$ cat src/rtl/axis_reduce_pkg.sv
`default_nettype none
// +----------------------------------------------------------------------------+
// | Package     : axis_reduce_pkg                                              |
// | Description : Reduction operator encoding plus identity/combine helpers   |
// |               shared by the lane-reduce tree and the packet accumulator.  |
// |               Helpers work on a wide container; callers size-cast to the  |
// |               real lane width, which is passed in as argument w.          |
// | Revision    : 1.0  initial release                                         |
// +----------------------------------------------------------------------------+
package axis_reduce_pkg;

  // Widest lane the helpers can handle; upper bits fold away in synthesis.
  localparam int unsigned C_LW_MAX = 256;

  typedef enum logic [1:0] {
    OP_MAX = 2'd0,
    OP_MIN = 2'd1,
    OP_SUM = 2'd2,
    OP_XOR = 2'd3
  } op_e;

  // All-ones over the low w bits.
  function automatic logic [C_LW_MAX-1:0] lane_mask(input int unsigned w);
    if (w >= C_LW_MAX) return '1;
    return (C_LW_MAX'(1) << w) - C_LW_MAX'(1);
  endfunction

  // Sign bit of a w-bit lane.
  function automatic logic [C_LW_MAX-1:0] sign_bit(input int unsigned w);
    return C_LW_MAX'(1) << (w - 1);
  endfunction

  // Neutral element of each operator at lane width w.
  function automatic logic [C_LW_MAX-1:0] identity(input op_e op, input logic sgn,
                                                   input int unsigned w);
    case (op)
      OP_MAX:  return sgn ? sign_bit(w) : '0;
      OP_MIN:  return sgn ? (lane_mask(w) ^ sign_bit(w)) : lane_mask(w);
      default: return '0;
    endcase
  endfunction

  // Two-operand step. Operands must be zero above bit w-1. Signed compare is
  // done by flipping the sign bit, which maps two's complement order onto
  // unsigned order.
  function automatic logic [C_LW_MAX-1:0] combine(input op_e op, input logic sgn,
                                                  input logic [C_LW_MAX-1:0] a,
                                                  input logic [C_LW_MAX-1:0] b,
                                                  input int unsigned w);
    logic [C_LW_MAX-1:0] bias;
    logic [C_LW_MAX-1:0] a_key;
    logic [C_LW_MAX-1:0] b_key;
    bias  = sgn ? sign_bit(w) : '0;
    a_key = a ^ bias;
    b_key = b ^ bias;
    case (op)
      OP_MAX:  return (a_key >= b_key) ? a : b;
      OP_MIN:  return (a_key <= b_key) ? a : b;
      OP_SUM:  return (a + b) & lane_mask(w);
      default: return a ^ b;
    endcase
  endfunction

endpackage
`default_nettype wire

$ cat src/rtl/axis_lane_reduce_tree.sv
`default_nettype none
// +----------------------------------------------------------------------------+
// | Module      : axis_lane_reduce_tree                                        |
// | Description : Combinational log2(N_LANES)-level reduction of one beat.    |
// |               Invalid lanes are replaced by the operator identity.        |
// | Revision    : 1.0  initial release                                         |
// +----------------------------------------------------------------------------+
module axis_lane_reduce_tree
  import axis_reduce_pkg::*;
#(
  parameter int unsigned N_LANES = 8,
  parameter int unsigned LANE_W  = 64
) (
  input  op_e                         i_op,
  input  logic                        i_op_signed,
  input  logic [N_LANES*LANE_W-1:0]   i_lanes,
  input  logic [N_LANES-1:0]          i_valid,
  output logic [LANE_W-1:0]           o_result
);

  localparam int unsigned C_LEVELS = $clog2(N_LANES);

  logic [LANE_W-1:0] w_ident;

  assign w_ident = LANE_W'(identity(i_op, i_op_signed, LANE_W));

  // Level 0 holds the masked lanes; each further level halves the node count.
  for (genvar l = 0; l <= C_LEVELS; l++) begin : g_level
    localparam int unsigned C_NODES = N_LANES >> l;
    logic [C_NODES*LANE_W-1:0] w_val;

    if (l == 0) begin : g_leaves
      for (genvar i = 0; i < N_LANES; i++) begin : g_lane
        assign w_val[i*LANE_W +: LANE_W] =
          i_valid[i] ? i_lanes[i*LANE_W +: LANE_W] : w_ident;
      end
    end else begin : g_combine
      for (genvar k = 0; k < C_NODES; k++) begin : g_pair
        assign w_val[k*LANE_W +: LANE_W] = LANE_W'(combine(i_op, i_op_signed,
          C_LW_MAX'(g_level[l-1].w_val[(2*k)*LANE_W +: LANE_W]),
          C_LW_MAX'(g_level[l-1].w_val[(2*k+1)*LANE_W +: LANE_W]),
          LANE_W));
      end
    end
  end

  assign o_result = g_level[C_LEVELS].w_val;

endmodule
`default_nettype wire

$ cat src/rtl/axis_lane_reduce.sv
`default_nettype none
// +----------------------------------------------------------------------------+
// | Module      : axis_lane_reduce                                             |
// | Description : Zero-latency AXI4-Stream pass-through with a per-packet     |
// |               lane reduction (MAX/MIN/SUM/XOR) on a handshaked result     |
// |               stream, plus beat/packet/stall statistics.                  |
// | Revision    : 1.0  initial release                                         |
// +----------------------------------------------------------------------------+
module axis_lane_reduce
  import axis_reduce_pkg::*;
#(
  parameter int unsigned N_LANES = 8,
  parameter int unsigned LANE_W  = 64,
  parameter int unsigned CNT_W   = 32
) (
  input  logic                          aclk,
  input  logic                          aresetn,
  input  logic [1:0]                    op_mode,
  input  logic                          op_signed,
  input  logic                          s_tvalid,
  output logic                          s_tready,
  input  logic [N_LANES*LANE_W-1:0]     s_tdata,
  input  logic [N_LANES*LANE_W/8-1:0]   s_tkeep,
  input  logic                          s_tlast,
  output logic                          m_tvalid,
  input  logic                          m_tready,
  output logic [N_LANES*LANE_W-1:0]     m_tdata,
  output logic [N_LANES*LANE_W/8-1:0]   m_tkeep,
  output logic                          m_tlast,
  output logic                          r_tvalid,
  input  logic                          r_tready,
  output logic [LANE_W-1:0]             r_tdata,
  output logic [CNT_W-1:0]              r_tbeats,
  input  logic                          stats_clr,
  output logic [CNT_W-1:0]              cnt_beats,
  output logic [CNT_W-1:0]              cnt_pkts,
  output logic [CNT_W-1:0]              cnt_stall
);

  op_e               r_op;
  logic              r_op_signed;
  logic              r_first;
  logic [LANE_W-1:0] r_acc;
  logic [CNT_W-1:0]  r_beats;
  logic              r_res_valid;
  logic [LANE_W-1:0] r_res_data;
  logic [CNT_W-1:0]  r_res_beats;
  logic [CNT_W-1:0]  r_cnt_beats;
  logic [CNT_W-1:0]  r_cnt_pkts;
  logic [CNT_W-1:0]  r_cnt_stall;

  op_e               w_op;
  logic              w_op_signed;
  logic [N_LANES-1:0] w_lane_valid;
  logic [LANE_W-1:0] w_beat;
  logic [LANE_W-1:0] w_ident;
  logic [LANE_W-1:0] w_acc_in;
  logic [LANE_W-1:0] w_fold;
  logic [CNT_W-1:0]  w_beats_inc;
  logic              w_block;
  logic              w_accept;
  logic              w_res_take;

  // The first beat uses the live mode inputs; later beats use the latched copy.
  assign w_op        = r_first ? op_e'(op_mode) : r_op;
  assign w_op_signed = r_first ? op_signed      : r_op_signed;

  // A lane counts as valid when the keep bit of its lowest byte is set.
  for (genvar i = 0; i < N_LANES; i++) begin : g_valid
    assign w_lane_valid[i] = s_tkeep[i*LANE_W/8];
  end

  axis_lane_reduce_tree #(
    .N_LANES (N_LANES),
    .LANE_W  (LANE_W)
  ) u_tree (
    .i_op        (w_op),
    .i_op_signed (w_op_signed),
    .i_lanes     (s_tdata),
    .i_valid     (w_lane_valid),
    .o_result    (w_beat)
  );

  // Fold the beat into the running value; a first beat starts from identity
  // so nothing left over from a previous packet can leak in.
  assign w_ident     = LANE_W'(identity(w_op, w_op_signed, LANE_W));
  assign w_acc_in    = r_first ? w_ident : r_acc;
  assign w_fold      = LANE_W'(combine(w_op, w_op_signed, C_LW_MAX'(w_acc_in),
                                       C_LW_MAX'(w_beat), LANE_W));
  assign w_beats_inc = r_first ? CNT_W'(1)
                     : ((&r_beats) ? r_beats : r_beats + CNT_W'(1));

  // Only a last beat that would overwrite an unconsumed result is held off.
  assign w_block    = s_tlast & r_res_valid & ~r_tready;
  assign s_tready   = m_tready & ~w_block;
  assign m_tvalid   = s_tvalid & ~w_block;
  assign m_tdata    = s_tdata;
  assign m_tkeep    = s_tkeep;
  assign m_tlast    = s_tlast;
  assign w_accept   = s_tvalid & s_tready;
  assign w_res_take = r_res_valid & r_tready;

  assign r_tvalid  = r_res_valid;
  assign r_tdata   = r_res_data;
  assign r_tbeats  = r_res_beats;
  assign cnt_beats = r_cnt_beats;
  assign cnt_pkts  = r_cnt_pkts;
  assign cnt_stall = r_cnt_stall;

  // Packet accumulator: latch mode on the first beat, fold every accepted beat.
  always_ff @(posedge aclk) begin
    if (!aresetn) begin
      r_first     <= 1'b1;
      r_op        <= OP_MAX;
      r_op_signed <= 1'b0;
      r_acc       <= '0;
      r_beats     <= '0;
    end else if (w_accept) begin
      if (r_first) begin
        r_op        <= w_op;
        r_op_signed <= w_op_signed;
      end
      if (s_tlast) begin
        r_first <= 1'b1;
        r_acc   <= w_ident;
        r_beats <= '0;
      end else begin
        r_first <= 1'b0;
        r_acc   <= w_fold;
        r_beats <= w_beats_inc;
      end
    end
  end

  // Result register: a new load wins over a consume in the same cycle.
  always_ff @(posedge aclk) begin
    if (!aresetn) begin
      r_res_valid <= 1'b0;
      r_res_data  <= '0;
      r_res_beats <= '0;
    end else if (w_accept && s_tlast) begin
      r_res_valid <= 1'b1;
      r_res_data  <= w_fold;
      r_res_beats <= w_beats_inc;
    end else if (w_res_take) begin
      r_res_valid <= 1'b0;
    end
  end

  // Statistics counters; clear beats increment and leaves the datapath alone.
  always_ff @(posedge aclk) begin
    if (!aresetn || stats_clr) begin
      r_cnt_beats <= '0;
      r_cnt_pkts  <= '0;
      r_cnt_stall <= '0;
    end else begin
      if (w_accept)               r_cnt_beats <= r_cnt_beats + CNT_W'(1);
      if (w_res_take)             r_cnt_pkts  <= r_cnt_pkts + CNT_W'(1);
      if (s_tvalid && !s_tready)  r_cnt_stall <= r_cnt_stall + CNT_W'(1);
    end
  end

endmodule
`default_nettype wire

$ cat config.mk
export PLATFORM = asap7
export DESIGN_NAME = axis_lane_reduce
export DESIGN_NICKNAME = d
export VERILOG_FILES = /design/src/rtl/axis_reduce_pkg.sv /design/src/rtl/axis_lane_reduce_tree.sv /design/src/rtl/axis_lane_reduce.sv
export SDC_FILE = /design/constraint.sdc
export NUM_CORES = 2
export LEC_CHECK = 0
export BUFFER_PORTS_ARGS = -buffer_cell BUFx2_ASAP7_75t_R
export CAP_MARGIN = 0
export CORE_MARGIN = 1.5
export CORE_UTILIZATION = 45
export CORNER = TC
export DETAILED_ROUTE_END_ITERATION = 7
export PLACE_DENSITY = 0.67
export SLEW_MARGIN = 20
export SYNTH_ARGS = -nofsm -noshare
export SYNTH_HDL_FRONTEND = slang
export SYNTH_SLANG_ARGS = --single-unit
$ cat constraint.sdc
# times in ps, capacitances in fF
create_clock -name aclk -period 2500 [get_ports aclk]
set_input_delay 375 -clock aclk [delete_from_list [all_inputs] [get_ports aclk]]
set_output_delay 375 -clock aclk [all_outputs]
set_load 0.5 [all_outputs]
==> run metrics <==
combinational power share 93.2%; Internal Pwr Total 2.074 mW; Slew HR -3.761%; global routing usage on M4 7.252%; Post-synth top cells 1693 x BUFx2, 1623 x AO21x1, 1482 x NAND2x1; Core Region 4248 um2; Worst Setup End Kind flip-flop; worst setup margin -15.26 ps; vias 195300; vias per cell 10.41; async set-reset flop share out of synthesis 0%; die area 4668 um2; placed instance count 18720; Initial Util 45.20%; peak supply drop 1.967 mV; clk sinks 293; antenna viol nets, final 0; Sw Pwr 2.388 mW; pin count of the biggest net entering global routing 109; Gate Count Post-Synth 18010; max incr delay on CP 75 ps; worst hold-check path type flip-flop to flip-flop; Synth warnings 1; WP data arrival 2579 ps; Final Setup Violations 19; Clock Path Buffers 3; sequential power share 3.6%; synthesized area 1920 um2; Distinct cells, synth 57; M2 Use GR 36.66%; Final Skew 11.80 ps; Avg WL per Cell 4.197 um; Peak Freq 397.6 MHz; R2R depth 54; Setup Crit Path Kind input port to flip-flop; area share of the largest cell type after synthesis 7.394%; M3 global-route usage 37.96%; max-slew violation count 16; status finished, violations left; WL M3 36590 um; CTS tree done; dpl ws 0.1945 ps; most area-hungry cell type in the Yosys netlist AO21x1; Slowest-stage cell, CP OA21x2; critical path peak fanout 84; die height 68.32 um; count leader, synth BUFx2; RSZ-0062 raised after global routing false; Layout Cells excl Fill 18760; vias in the first global route 162400; Setup TNS -112.8 ps; grt ovf 0; Worst R2R Setup Slack 81 ps; utilization after layout 46.33%; total track usage 18.84%; TritonCTS Buffers 19; Clock Power Share 3.1%; Post-synth top flop DFFHQNx1; Post-Route WL 78740 um; Startpoint Class input port; Synth Register Bits 293; Final min period 2515 ps; # diodes 0; Iter 0 DRT Violations 6283; H-tree depth 1; Slew @ Worst Pin 332.0 ps; endpoints failing hold 0; port buffer count 1245; synth top area cells AO21x1 7.4%, NAND2x1 6.8%, AND2x2 6.7%, BUFx2 6.4%, XNOR2x2 5.9%; PwrDens 2268 nW/um2; Die Width 68.32 um; max-cap viol count 0; first-pass GRT wire length 107200 um; Critical Path RT 2564 ps; DR WL M4 13150 um; cell row count 241; Worst-path clk slew 18 ps; sequential fraction of the synthesis area 4.450%; area grow syn2layout 2.499%; Final Net Count 18620; IO Count 1358; reg-to-reg endpoint r_acc[21]; DRT M2 WL 21330 um; DR DRC count 0; Sw Ratio 53.50%; failing checks max-slew violations, negative setup slack; Detailed Place HPWL 63420 um; length of the first detailed-routing pass in iterations 8; hold_buf cts 0; Worst path most repeated cell OA21x2; CTS root buf BUFx16f; leakage 1730 nW; clock latency on the worst-skew pair 85 ps; Critical Path End r_acc[21]; share of post-route cells with drive strength above 1 42.15%; period utilization 100.6%; Crit. Startpoint op_mode[0]; Syn Nets 18600; syn_area_per_cell 0.1066 um2; global routing's busiest layer M3; RePlAce Congestion 0.7116; reg-to-reg startpoint r_first
-- power by group through the flow --
stage | registers, mW | clock network (mW) | logic, mW
global route | 0.163 | 0.144 | 4.24
CTS | 0.163 | 0.140 | 4.06
floorplan | 0.167 | 0 | 3.44
detailed placement | 0.168 | 0 | 4.05
finish | 0.163 | 0.139 | 4.16
global placement | 0.168 | 0 | 4.03
-- layout by cell type, fill, tap and decap left out, types with 85 or more instances in the layout --
master	count
OR2x2	423
BUFx3	494
AO221x1	440
NAND3x1	93
AND5x1	105
AO32x1	442
AO211x2	133
AOI221x1	144
AND3x1	1279
AO21x1	1617
AND2x2	1479
OA211x2	637
DFFHQNx1	292
BUFx2	1237
BUFx6f	168
AOI21x1	318
AO22x1	157
OAI22x1	128
AND4x1	505
NOR2x1	524
MAJx2	528
OA21x2	942
XOR2x2	254
INVx1	863
OA31x2	127
AOI22x1	129
AO31x2	115
AOI211x1	191
NAND2x1	1481
XNOR2x2	712
OA33x2	85
OR4x1	322
OR3x1	838
OAI21x1	420
-- per-layer routing --
metal	vias to the layer above	share of wire [%]
M4	3632	17
M1	66670	-
M7	-	0.23
M2	103200	27
M5	158	9.2
M6	40	0.35
M3	21630	46
-- kinds of logic after synthesis --
| logic type | Yosys count | synth area share [%] |
|---|---|---|
| and+or+nand+nor | 7201 | 34.39 |
| xor gates and xnor gates | 971 | 8.114 |
| adders and majority gates | 536 | 3.693 |
| AOI/OAI and AO/OA | 6190 | 39.55 |
| buffers and inverters | 2815 | 9.808 |
| DFF | 293 | 4.450 |
-- critical path, delay by kind of cell --
family,cells,cell delay [ps]
AOI/OAI and AO/OA,28,995
xor gates and xnor gates,3,135
adders and majority gates,2,86
buffers and inverters,8,298
and+or+nand+nor,15,544
-- cell type report --
cell class / instances / area [um2]
clock buffers: 22 / 8.398
inverters: 872 / 38.30
well taps: 725 / 21.14
flip-flops and latches: 293 / 85.47
fillers: 22810 / 2280
repair buffers: 1940 / 166.1
clock inverters: 12 / 1.997
multi-input cells: 14900 / 1647
-- worst min path at each step --
stage / end / start / cells after the start
detailed placement: r_tbeats[0] / r_tbeats[0] / 1
global route: r_tbeats[19] / r_tbeats[19] / 1
finish: r_tdata[28] / r_tdata[28] / 1
floorplan: r_acc[2] / r_acc[2] / 1
global placement: r_acc[37] / r_acc[37] / 1
CTS: r_tdata[16] / r_tdata[16] / 1
-- repair_timing --
item / CTS / global route
endpoints found under the setup margin: 0 / 12
setup buffers: 0 / 0
gates resized for setup: 0 / 2
-- through the flow --
| stage | cell area [um2] | total power [mW] | hold WS [ps] |
|---|---|---|---|
| 2_1_floorplan | 1920 | 3.611 | 49.45 |
| 6_report | 1968 | 4.464 | 52.61 |
| 3_3_place_gp | 1956 | 4.202 | 51.64 |
| 4_1_cts | 1966 | 4.365 | 52.62 |
| 5_1_grt | 1968 | 4.547 | 53.80 |
| 3_5_place_dp | 1956 | 4.222 | 52.27 |
-- state kept, by name, summed over array words and instances, names as in the netlist --
| register | count |
|---|---|
| r_acc | 64 |
| r_tdata | 64 |
| cnt_beats | 32 |
| cnt_pkts | 32 |
| cnt_stall | 32 |
| r_beats | 32 |
| r_tbeats | 32 |
| r_op | 2 |
| r_first | 1 |
| r_op_signed | 1 |
| r_tvalid | 1 |
No activity file was read; power rests on OpenSTA's default activity.
